### src/rtl/dmem_rr_arbiter.sv
// -----------------------------------------------------------------------------
// dmem_rr_arbiter
//
// Round-robin arbiter that lets CORE_COUNT cores share one single-port data
// memory with a 1-cycle synchronous read. The arbiter drives the memory write
// enable, address and write data combinationally from the current winner.
// It registers the returned read word and pulses a per-core read-valid.
//
// Optional feature (macro DMEM_ARB_LOCK_EN):
//   Adds the reqLock input. A winner accepted with reqLock set locks the
//   arbiter to itself, so it can run atomic read-modify-write sequences.
//
// Lock FSM (present only with DMEM_ARB_LOCK_EN):
//   state    | meaning
//   S_OPEN   | normal round-robin arbitration over all requesters
//   S_LOCKED | only r_owner may be granted; pointer frozen at r_owner+1
//
// Ports:
//   clk         system clock, rising edge
//   rstN        asynchronous active-low reset
//   req         per-core request, held until granted
//   reqWrEn     per-core write (1) / read (0)
//   reqAddr     packed per-core address, core i at [i*ADDR_WIDTH +: ADDR_WIDTH]
//   reqData     packed per-core write data, core i at [i*DATA_WIDTH +: DATA_WIDTH]
//   reqLock     per-core lock request (DMEM_ARB_LOCK_EN only)
//   gnt         one-hot or zero combinational grant
//   rdValid     one-cycle pulse to the core whose read data is on rdData
//   rdData      registered read data, shared by all cores
//   memWrEn     memory write enable
//   memAddr     memory address
//   memDataIn   memory write data
//   memDataOut  memory registered read data
// -----------------------------------------------------------------------------
module dmem_rr_arbiter #(
  parameter int CORE_COUNT = 4,
  parameter int DATA_WIDTH = 12,
  parameter int ADDR_WIDTH = 12
) (
  input  logic                             clk,
  input  logic                             rstN,
  input  logic [CORE_COUNT-1:0]            req,
  input  logic [CORE_COUNT-1:0]            reqWrEn,
  input  logic [CORE_COUNT*ADDR_WIDTH-1:0] reqAddr,
  input  logic [CORE_COUNT*DATA_WIDTH-1:0] reqData,
`ifdef DMEM_ARB_LOCK_EN
  input  logic [CORE_COUNT-1:0]            reqLock,
`endif
  output logic [CORE_COUNT-1:0]            gnt,
  output logic [CORE_COUNT-1:0]            rdValid,
  output logic [DATA_WIDTH-1:0]            rdData,
  output logic                             memWrEn,
  output logic [ADDR_WIDTH-1:0]            memAddr,
  output logic [DATA_WIDTH-1:0]            memDataIn,
  input  logic [DATA_WIDTH-1:0]            memDataOut
);

  localparam int PW = (CORE_COUNT > 1) ? $clog2(CORE_COUNT) : 1;

  logic [PW-1:0]           r_ptr;
  logic                    r_s1_valid;
  logic [CORE_COUNT-1:0]   r_s1_owner;
  logic                    r_s2_valid;
  logic [CORE_COUNT-1:0]   r_s2_owner;
  logic [DATA_WIDTH-1:0]   r_rd_data;

  logic [CORE_COUNT-1:0]   w_req_eff;
  logic                    w_found;
  logic [PW-1:0]           w_win;
  logic [CORE_COUNT-1:0]   w_gnt;
  logic                    w_rd_accept;
  logic [PW-1:0]           w_ptr_nxt;

  logic [ADDR_WIDTH-1:0]   w_addr_arr [CORE_COUNT];
  logic [DATA_WIDTH-1:0]   w_data_arr [CORE_COUNT];

  for (genvar g = 0; g < CORE_COUNT; g++) begin : g_unpack
    assign w_addr_arr[g] = reqAddr[g*ADDR_WIDTH +: ADDR_WIDTH];
    assign w_data_arr[g] = reqData[g*DATA_WIDTH +: DATA_WIDTH];
  end

  function automatic logic [PW-1:0] wrap_idx(input logic [PW-1:0] base, input int off);
    return PW'((int'(base) + off) % CORE_COUNT);
  endfunction

`ifdef DMEM_ARB_LOCK_EN
  typedef enum logic {
    S_OPEN   = 1'b0,
    S_LOCKED = 1'b1
  } lock_state_t;

  lock_state_t           r_state;
  lock_state_t           w_state_nxt;
  logic [PW-1:0]         r_owner;
  logic [PW-1:0]         w_owner_nxt;
  logic [CORE_COUNT-1:0] w_owner_oh;

  assign w_owner_oh = CORE_COUNT'(1) << r_owner;
  assign w_req_eff  = (r_state == S_LOCKED) ? (req & w_owner_oh) : req;

  always_ff @(posedge clk or negedge rstN) begin
    if (!rstN) begin
      r_state <= S_OPEN;
      r_owner <= '0;
    end else begin
      r_state <= w_state_nxt;
      r_owner <= w_owner_nxt;
    end
  end

  always_comb begin
    w_state_nxt = r_state;
    w_owner_nxt = r_owner;
    case (r_state)
      S_OPEN: begin
        if (w_found && reqLock[w_win]) begin
          w_state_nxt = S_LOCKED;
          w_owner_nxt = w_win;
        end
      end
      S_LOCKED: begin
        // Owner dropping req releases the lock even though nothing is accepted.
        if (!req[r_owner] || (w_found && !reqLock[r_owner])) begin
          w_state_nxt = S_OPEN;
        end
      end
      default: w_state_nxt = S_OPEN;
    endcase
  end
`else
  assign w_req_eff = req;
`endif

  // First set bit at or above the pointer, wrapping. Iterating from the far
  // end downward lets the nearest requester overwrite the result last.
  always_comb begin
    w_found = 1'b0;
    w_win   = '0;
    for (int k = CORE_COUNT - 1; k >= 0; k--) begin
      if (w_req_eff[wrap_idx(r_ptr, k)]) begin
        w_found = 1'b1;
        w_win   = wrap_idx(r_ptr, k);
      end
    end
  end

  assign w_gnt       = w_found ? (CORE_COUNT'(1) << w_win) : '0;
  assign w_rd_accept = w_found & ~reqWrEn[w_win];
  assign w_ptr_nxt   = (w_win == PW'(CORE_COUNT - 1)) ? '0 : w_win + PW'(1);

  assign gnt       = w_gnt;
  assign memWrEn   = w_found & reqWrEn[w_win];
  assign memAddr   = w_found ? w_addr_arr[w_win] : '0;
  assign memDataIn = w_found ? w_data_arr[w_win] : '0;

  // The pointer moves to winner+1 on every acceptance. While locked the
  // winner is always the owner, so the pointer already sits at owner+1 and
  // stays there; a release by req drop therefore needs no extra update.
  always_ff @(posedge clk or negedge rstN) begin
    if (!rstN) begin
      r_ptr      <= '0;
      r_s1_valid <= 1'b0;
      r_s1_owner <= '0;
      r_s2_valid <= 1'b0;
      r_s2_owner <= '0;
      r_rd_data  <= '0;
    end else begin
      if (w_found) begin
        r_ptr <= w_ptr_nxt;
      end
      r_s1_valid <= w_rd_accept;
      r_s1_owner <= w_gnt;
      r_s2_valid <= r_s1_valid;
      r_s2_owner <= r_s1_owner;
      // Memory word for a stage-1 read is on memDataOut during this cycle.
      if (r_s1_valid) begin
        r_rd_data <= memDataOut;
      end
    end
  end

  assign rdValid = r_s2_valid ? r_s2_owner : '0;
  assign rdData  = r_rd_data;

endmodule
### config.mk
export PLATFORM = asap7
export DESIGN_NAME = dmem_rr_arbiter
export DESIGN_NICKNAME = d
export VERILOG_FILES = /design/src/rtl/dmem_rr_arbiter.sv
export SDC_FILE = /design/constraint.sdc
export NUM_CORES = 1
export LEC_CHECK = 0
export BUFFER_PORTS_ARGS = -buffer_cell BUFx2_ASAP7_75t_R
export CAP_MARGIN = 20
export CORE_AREA = 2 2 9 11.9
export CORNER = BC
export CTS_BUF_LIST = BUFx16f_ASAP7_75t_R
export DETAILED_ROUTE_END_ITERATION = 8
export DIE_AREA = 0 0 11 13.9
export GPL_TIMING_DRIVEN = 0
export PLACE_DENSITY = 0.86
export SLEW_MARGIN = 0
export SYNTH_ARGS = -nofsm -noshare
export SYNTH_HDL_FRONTEND = slang
export SYNTH_SLANG_ARGS = --single-unit
### constraint.sdc
# times in ps, capacitances in fF
create_clock -name clk -period 430 [get_ports clk]
set_input_delay 0 -clock clk [delete_from_list [all_inputs] [get_ports clk]]
set_output_delay 0 -clock clk [all_outputs]
set_load 5 [all_outputs]
### asap7_excerpts/config.mk
# Excerpt of asap7/config.mk
# A value set with ?= is a default, which the design's own settings replace.
export DONT_USE_CELLS          = *x1p*_ASAP7* *xp*_ASAP7*
export DONT_USE_CELLS          += SDF* ICG*
export PLACE_DENSITY ?= 0.60
export MIN_ROUTING_LAYER       ?= M2
export MIN_CLK_ROUTING_LAYER   ?= M4
export MAX_ROUTING_LAYER       ?= M7
### asap7_excerpts/tech.lef
# Excerpt of asap7/lef/asap7_tech_1x_201209.lef
LAYER M1
  TYPE ROUTING ;
  DIRECTION VERTICAL ;
  PITCH 0.036 ;
  WIDTH 0.018 ;
END M1
LAYER M2
  TYPE ROUTING ;
  DIRECTION HORIZONTAL ;
  WIDTH 0.018 ;
  PITCH 0.045 0.036 ;
END M2
LAYER M3
  TYPE ROUTING ;
  DIRECTION VERTICAL ;
  PITCH 0.036 ;
  WIDTH 0.018 ;
END M3
LAYER M4
  TYPE ROUTING ;
  DIRECTION HORIZONTAL ;
  PITCH 0.048 ;
  WIDTH 0.024 ;
END M4
LAYER M5
  TYPE ROUTING ;
  DIRECTION VERTICAL ;
  PITCH 0.048 ;
  WIDTH 0.024 ;
END M5
LAYER M6
  TYPE ROUTING ;
  DIRECTION HORIZONTAL ;
  PITCH 0.064 ;
  WIDTH 0.032 ;
END M6
LAYER M7
  TYPE ROUTING ;
  DIRECTION VERTICAL ;
  PITCH 0.064 ;
  WIDTH 0.032 ;
  TYPE ROUTING ;
  DIRECTION VERTICAL ;
END M7
# Excerpt of asap7/lef/asap7sc7p5t_28_R_1x_220121a.lef
SITE asap7sc7p5t
  CLASS CORE ;
  SIZE 0.054 BY 0.270 ;
END asap7sc7p5t
### asap7_excerpts/setRC.tcl
# Excerpt of asap7/setRC.tcl
# Resistance in kohm and capacitance in fF, per um of wire. Final timing uses extracted values instead.
set_layer_rc -layer M2 -resistance 4.62311E-02 -capacitance 1.84542E-01
set_layer_rc -layer M3 -resistance 3.63251E-02 -capacitance 1.53955E-01
set_layer_rc -layer M4 -resistance 2.03083E-02 -capacitance 1.89434E-01
set_layer_rc -layer M5 -resistance 1.93005E-02 -capacitance 1.71593E-01
set_layer_rc -layer M6 -resistance 1.18619E-02 -capacitance 1.76146E-01
set_layer_rc -layer M7 -resistance 1.25311E-02 -capacitance 1.47030E-01
set_wire_rc -signal -resistance 3.23151E-02 -capacitance 1.73323E-01
set_wire_rc -clock -resistance 5.13971E-02 -capacitance 1.44549E-01
### asap7_excerpts/cells.lib
/* An excerpt, not the whole library; the values are those that the flow read. It holds, for a
   selection of cell families, the type with the most total area after synthesis. It also covers
   part of the worst setup path after synthesis. Delay tables are given for some arcs of that path,
   cut to the rows and columns near its slews and loads. Units and nominal conditions, the same in
   each file, are given once. Everything else is left out. */
/* asap7/lib/NLDM/asap7sc7p5t_AO_RVT_FF_nldm_211120.lib.gz */
library (asap7sc7p5t_AO_RVT_FF_nldm_211120) {
  delay_model : table_lookup;
  capacitive_load_unit (1,ff);
  leakage_power_unit : "1pW";
  time_unit : "1ps";
  voltage_unit : "1V";
  nom_temperature : 0;
  nom_voltage : 0.77;
  operating_conditions (PVT_0P77V_0C) {
    process : 1;
    temperature : 0;
    voltage : 0.77;
  }
  cell (AO21x1_ASAP7_75t_R) {
    area : 0.08748;
    leakage_power () {
      value : 82.0151;
    }
    pin (Y) {
      direction : output;
      function : "(A1 * A2) + (B)";
      max_capacitance : 46.08;
    }
    pin (A1) {
      direction : input;
      capacitance : 0.620008;
    }
    pin (A2) {
      direction : input;
      capacitance : 0.634173;
    }
    pin (B) {
      direction : input;
      capacitance : 0.634463;
    }
  }
}
/* asap7/lib/NLDM/asap7sc7p5t_INVBUF_RVT_FF_nldm_220122.lib.gz */
library (asap7sc7p5t_INVBUF_RVT_FF_nldm_211120) {
  lu_table_template (delay_template_7x7_x1) {
    variable_1 : input_net_transition;
    variable_2 : total_output_net_capacitance;
  }
  cell (BUFx2_ASAP7_75t_R) {
    area : 0.0729;
    leakage_power () {
      value : 86.9786;
    }
    pin (Y) {
      direction : output;
      function : "A";
      max_capacitance : 92.16;
    }
    pin (A) {
      direction : input;
      capacitance : 0.577042;
    }
  }
  cell (BUFx6f_ASAP7_75t_R) {
    area : 0.1458;
    pin (Y) {
      direction : output;
      function : "A";
      max_capacitance : 184.32;
      timing () {
        related_pin : "A";
        timing_sense : positive_unate;
        timing_type : combinational;
        cell_rise (delay_template_7x7_x1) {
          index_1 ("20, 40, 80");
          index_2 ("5.76, 11.52, 23.04");
          values ( \
            "17.0001, 19.9247, 25.3504", \
            "20.5212, 23.5191, 28.9429", \
            "25.1298, 28.2278, 33.6601" \
          );
        }
        cell_fall (delay_template_7x7_x1) {
          index_1 ("10, 20");
          index_2 ("2.88, 5.76, 11.52, 23.04");
          values ( \
            "13.3651, 14.9841, 17.745, 22.5971", \
            "16.4406, 18.0847, 20.795, 25.6444" \
          );
        }
      }
    }
    pin (A) {
      direction : input;
      capacitance : 1.33316;
    }
  }
}
/* asap7/lib/NLDM/asap7sc7p5t_OA_RVT_FF_nldm_211120.lib.gz */
library (asap7sc7p5t_OA_RVT_FF_nldm_211120) {
  lu_table_template (delay_template_7x7_x1) {
    variable_1 : input_net_transition;
    variable_2 : total_output_net_capacitance;
  }
  cell (OA211x2_ASAP7_75t_R) {
    area : 0.11664;
    leakage_power () {
      value : 109.87;
    }
    pin (Y) {
      direction : output;
      function : "(A1 * B * C) + (A2 * B * C)";
      max_capacitance : 92.16;
      timing () {
        related_pin : "A2";
        timing_sense : positive_unate;
        timing_type : combinational;
        cell_fall (delay_template_7x7_x1) {
          index_1 ("5, 10");
          index_2 ("1.44, 2.88");
          values ( \
            "22.2619, 25.0591", \
            "23.5575, 26.3436" \
          );
        }
      }
    }
    pin (A1) {
      direction : input;
      capacitance : 0.541166;
    }
    pin (A2) {
      direction : input;
      capacitance : 0.570419;
    }
    pin (B) {
      direction : input;
      capacitance : 0.437017;
    }
    pin (C) {
      direction : input;
      capacitance : 0.447261;
    }
  }
  cell (OAI21x1_ASAP7_75t_R) {
    area : 0.11664;
    pin (Y) {
      direction : output;
      function : "(!A1 * !A2) + (!B)";
      max_capacitance : 46.08;
      timing () {
        related_pin : "A1";
        timing_sense : negative_unate;
        timing_type : combinational;
        cell_rise (delay_template_7x7_x1) {
          index_1 ("5, 10");
          index_2 ("5.76, 11.52");
          values ( \
            "20.5936, 35.1885", \
            "22.0504, 36.7651" \
          );
        }
      }
    }
    pin (A1) {
      direction : input;
      capacitance : 1.23921;
    }
    pin (A2) {
      direction : input;
      capacitance : 1.07892;
    }
    pin (B) {
      direction : input;
      capacitance : 1.37889;
    }
  }
}
/* asap7/lib/NLDM/asap7sc7p5t_SIMPLE_RVT_FF_nldm_211120.lib.gz */
library (asap7sc7p5t_SIMPLE_RVT_FF_nldm_250407) {
  lu_table_template (delay_template_7x7) {
    variable_1 : input_net_transition;
    variable_2 : total_output_net_capacitance;
  }
  cell (AND3x1_ASAP7_75t_R) {
    area : 0.08748;
    pin (Y) {
      direction : output;
      function : "(A * B * C)";
      max_capacitance : 46.08;
      timing () {
        related_pin : "B";
        timing_sense : positive_unate;
        timing_type : combinational;
        cell_rise (delay_template_7x7) {
          index_1 ("10, 20");
          index_2 ("1.44, 2.88, 5.76, 11.52");
          values ( \
            "20.3156, 24.7689, 32.771, 48.0234", \
            "22.1907, 26.653, 34.652, 49.9277" \
          );
        }
      }
    }
    pin (A) {
      direction : input;
      capacitance : 0.653322;
    }
    pin (B) {
      direction : input;
      capacitance : 0.612447;
    }
    pin (C) {
      direction : input;
      capacitance : 0.645417;
    }
  }
}
/* asap7/lib/NLDM/asap7sc7p5t_SEQ_RVT_FF_nldm_220123.lib */
library (asap7sc7p5t_SEQ_RVT_FF_nldm_220123) {
  lu_table_template (delay_template_7x7) {
    variable_1 : input_net_transition;
    variable_2 : total_output_net_capacitance;
  }
  cell (DFFASRHQNx1_ASAP7_75t_R) {
    area : 0.37908;
    leakage_power () {
      value : 190.671;
    }
    pin (QN) {
      direction : output;
      function : "IQN";
      max_capacitance : 46.08;
      timing () {
        related_pin : "CLK";
        timing_sense : non_unate;
        timing_type : rising_edge;
        cell_fall (delay_template_7x7) {
          index_1 ("5, 10");
          index_2 ("0.72, 1.44, 2.88");
          values ( \
            "36.5224, 40.4407, 46.7566", \
            "38.0546, 41.9779, 48.2945" \
          );
        }
      }
    }
    pin (CLK) {
      direction : input;
      capacitance : 0.503152;
    }
    pin (D) {
      direction : input;
      capacitance : 0.623429;
    }
    pin (RESETN) {
      direction : input;
      capacitance : 0.802909;
    }
    pin (SETN) {
      direction : input;
      capacitance : 1.16446;
    }
    ff (IQN,IQNN) {
      clear : "!SETN";
      clocked_on : "CLK";
      next_state : "!D";
      preset : "!RESETN";
    }
  }
}
The excerpt's cells in the synthesized netlist
{"lib_cell": "DFFASRHQNx1", "count": 24, "total_area_um2": 9.098}
{"lib_cell": "OA211x2", "count": 52, "total_area_um2": 6.065}
{"lib_cell": "AO21x1", "count": 64, "total_area_um2": 5.599}
{"lib_cell": "BUFx2", "count": 21, "total_area_um2": 1.531}
{"lib_cell": "BUFx6f", "count": 7, "total_area_um2": 1.021}
{"lib_cell": "OAI21x1", "count": 2, "total_area_um2": 0.233}
{"lib_cell": "AND3x1", "count": 1, "total_area_um2": 0.087}
{"lib_cell": "other types (14)", "count": 85, "total_area_um2": 7.640}
{"lib_cell": "total", "count": 256, "total_area_um2": 31.274}

Cell delays on the worst setup path before layout
No wires, ideal clock.
{"block": "synth_path_start", "path_type": "reg-to-reg", "launch_clock_arrival_ps": 0.0}
{"lib_cell": "DFFASRHQNx1", "pins": "CLK to QN", "edge_in_out": "rise to fall", "in_slew_ps": 0.0, "load_fF": 1.33, "arc_delay_ps": 38.3, "t_out_ps": 38.3}
{"lib_cell": "BUFx6f", "pins": "A to Y", "edge_in_out": "fall to fall", "in_slew_ps": 18.3, "load_fF": 6.16, "arc_delay_ps": 17.8, "t_out_ps": 56.1}
{"lib_cell": "OA211x2", "pins": "A2 to Y", "edge_in_out": "fall to fall", "in_slew_ps": 8.9, "load_fF": 1.33, "arc_delay_ps": 23.1, "t_out_ps": 79.1}
{"lib_cell": "BUFx6f", "pins": "A to Y", "edge_in_out": "fall to fall", "in_slew_ps": 11.0, "load_fF": 4.23, "arc_delay_ps": 14.4, "t_out_ps": 93.6}
{"lib_cell": "OAI21x1", "pins": "A1 to Y", "edge_in_out": "fall to rise", "in_slew_ps": 7.0, "load_fF": 9.61, "arc_delay_ps": 31.0, "t_out_ps": 124.5}
{"lib_cell": "BUFx6f", "pins": "A to Y", "edge_in_out": "rise to rise", "in_slew_ps": 61.1, "load_fF": 6.79, "arc_delay_ps": 23.5, "t_out_ps": 148.0}
{"lib_cell": "AND3x1", "pins": "B to Y", "edge_in_out": "rise to rise", "in_slew_ps": 11.7, "load_fF": 5.62, "arc_delay_ps": 32.7, "t_out_ps": 180.7}
{"block": "synth_path_end", "arrival_time_ps": 180.7, "t_required_ps": 411.0, "setup_slack_ps": 230.3}

==> out/metrics.cfg <==
[run_status]
outcome = finished clean

[routing]
wl_per_cell_um = 2.246
drtIter0Drc = 134
dr_wl_m3_um = 532
wl_m2_um = 321
via_per_inst = 6.672
firstDrtPassIters = 4
routed_wl_um = 1231
ant_nets = 0
wl_m4_um = 237
route.detailed.drc = 0
num_vias = 3656

[clock_network]
ctsResizeCount = 0
cts_sinks = 24
htreeDepth = 1
cts-root-buf = BUFx16f
numCtsBuffers = 3
hold_buffers = 31
clk_pin_slew_ps = 9
cts.path.max_buffers = 2
cts_setup_buffers = 0
cts_tree = done
insertion_delay_ps = 29

[grt]
grt.total_usage_pct = 9.264
grt-ovfl-total = 0
grt_max_degree = 25
grt_pass1_wl_um = 1828
grt_pass1_vias = 3639

[critical_path]
crit_path_frequent_cell = AO21x1
path_buf_inv = 2
end_kind = output port
critPathMaxStageDelay_ps = 48
crit_start = r_ptr[0]
crit_family = compound AO/OA/AOI/OAI gates
rr_worst_depth = 8
cp_max_fo = 10
rrSetupSlack_ps = 230
worstPathRequired_ps = 430
timing.rr.start = r_ptr[1]
startpoint_type = flop
slowest_stage = DFFASRHQNx1
r2r-end = r_s1_valid
path_cells = AO21x1 > NAND2x1 > OAI21x1 > BUFx6f > AO21x1 > AO32x2 > BUFx2
arrival_ps = 251
path_class = reg2out

[synthesis]
yosysMostFrequentCell = AO21x1
yosys.area_share.simple_pct = 8.438
yosys.area.top_type_share_pct = 29.09
synth_comb_area_leader = compound AO/OA/AOI/OAI gates
synth_cell_types = 21
synth-compound-area-share_pct = 50.26
yosys_warnings = 1
async_flop_share_pct = 100.0
synth_fa_ha_area_share_pct = 0
syn_avg_cell_area_um2 = 0.1222
syn-instance-count = 256
netlist_area_um2 = 31.27
synthXorXnorAreaFrac_pct = 0
synth_common_cells = 64 x AO21x1, 52 x OA211x2, 24 x AO32x2, 24 x DFFASRHQNx1, 22 x INVx1
ys_seq_area_share_pct = 29.09
synth_area_leaders = DFFASRHQNx1 29%, OA211x2 19%, AO21x1 18%, AO32x2 10%, BUFx2 4.9%
ys_seq_elements = 24
ys_dominant_reg_cell = DFFASRHQNx1
synth_top_area_cell = DFFASRHQNx1

[die]
fp.dieArea_um2 = 152.9
die-width_um = 11
fp-row-count = 36
dieHeight_um = 13.90
io-pin-count = 163
start_util_pct = 46.55
coreArea_um2 = 67.18

[power_and_ir_drop]
power.total_mw = 0.9566
leakage_nw = 25.66
power.clock.fraction_pct = 9.9
ir_drop_uv = 3747
power_density_nw_per_um2 = 19340
pwr-share-comb_pct = 73.3
power_frac_seq_pct = 16.8
sw_frac_of_total_pct = 44.25
switchingPower_mw = 0.4233
p_int_mw = 0.5332

[sta]
fin_skew_ps = 1.446
maxSlewHeadroom_pct = 75.45
finalHoldWorstSlack_ps = 3.143
setup_tns_ps = 0
setup_slack_ps = 179.5
finalHoldViolCount = 0
setup-violations-final = 0
worst_slew_pin_slew_ps = 78.56
rsz0062_at_grt = no
post-route-period-util_pct = 58.26
max_freq_mhz = 3992
maxSlewViolCount = 0
min_period_ps = 250.5

[layout]
fin_cells = 548
num_antenna_cells = 0
nets = 595
fin_area_um2 = 49.47
layout-drive-gt1-share_pct = 67.65
n_fill_cell = 376
syn_to_final_growth_pct = 58.18
final_util_pct = 73.63

[placement]
gp_congestion = 0.6246
placed_cell_area_um2 = 46.19
io_buffer_count = 162
place_inst = 513
preCtsSetupSlack_ps = 214.8
hpwlAfterDp_um = 1035

[flow_run]
maxCapViolations = 0

[worst_hold_path]
hold_class = in2async

cell type report:
| class | count | area, µm² | share of cell area [%] |
|---|---|---|---|
| plain buffers | 31 | 2.814 | 5.688 |
| clock buffers | 3 | 0.9623 | 1.945 |
| clock inverters | 1 | 0.05832 | 0.1179 |
| inverters | 22 | 0.9623 | 1.945 |
| multi-input cells | 178 | 18.36 | 37.11 |
| flip-flops and latches | 24 | 9.098 | 18.39 |
| well taps | 72 | 2.100 | 4.244 |
| tie cells | 24 | 1.050 | 2.122 |
| repair buffers | 193 | 14.07 | 28.44 |
power by group through the flow:
stage	sequential (mW)	clock, mW	combinational, mW
floorplan	0.160	0	0.525
global placement	0.161	0	0.685
detailed placement	0.162	0	0.688
CTS	0.161	0.0954	0.701
global route	0.163	0.0984	0.726
finish	0.161	0.0949	0.701
how the worst max path moves through the flow:
stage / to / cells past startpoint / slack (ps)
floorplan: r_s1_owner[0] / 6 / 230
global placement: memAddr[9] / 7 / 215
detailed placement: memDataIn[8] / 7 / 215
CTS: memDataIn[8] / 7 / 182
global route: memAddr[5] / 7 / 172
finish: memDataIn[8] / 7 / 179
worst register-to-register path, stage by stage (launching register included):
cell	delay [ps]
DFFASRHQNx1	42
BUFx6f	18
OA211x2	25
BUFx6f	15
BUFx3	18
OA211x2	24
AO21x1	19
OAI22x1	11
BUFx2	15
sequential cells by signal, summed over array words and instances, names as in the netlist:
signal,count
rdData,12
r_s1_owner,4
r_s2_owner,4
r_ptr,2
r_s1_valid,1
r_s2_valid,1
cells by family (layout without fill, tap and decap cells):
kind of cell | Yosys count | in the layout
buffers and inverters | 53 | 250
DFF | 24 | 24
and+or+nand+nor | 30 | 30
AOI/OAI and AO/OA | 148 | 148
other | 1 | 24
layer usage:
layer  GRT usage, %  part of all wire (%)  vias to the layer above
M2            13.59                    26                     1828
M4            8.741                    19                       98
M3            17.30                    43                      339
M5            6.305                    11                        4
M7           0.3373                  0.32                        -
M6           0.2387                 0.081                        2
M1                -                     -                     1385
cell usage in the layout, fill, tap and decap left out, types with 2 or more instances in the layout:
cell type,netlist,routed
BUFx2,21,214
AND2x2,13,13
OR3x1,2,2
AO21x1,64,64
OA211x2,52,52
BUFx3,3,3
AO32x2,24,24
BUFx16f,0,3
TIEHIx1,1,24
NAND2x1,4,4
DFFASRHQNx1,24,24
NOR2x1,8,8
OAI21x1,2,2
OA21x2,3,3
INVx1,22,22
BUFx6f,7,7
Note: power is estimated with default switching activity, not from simulation.
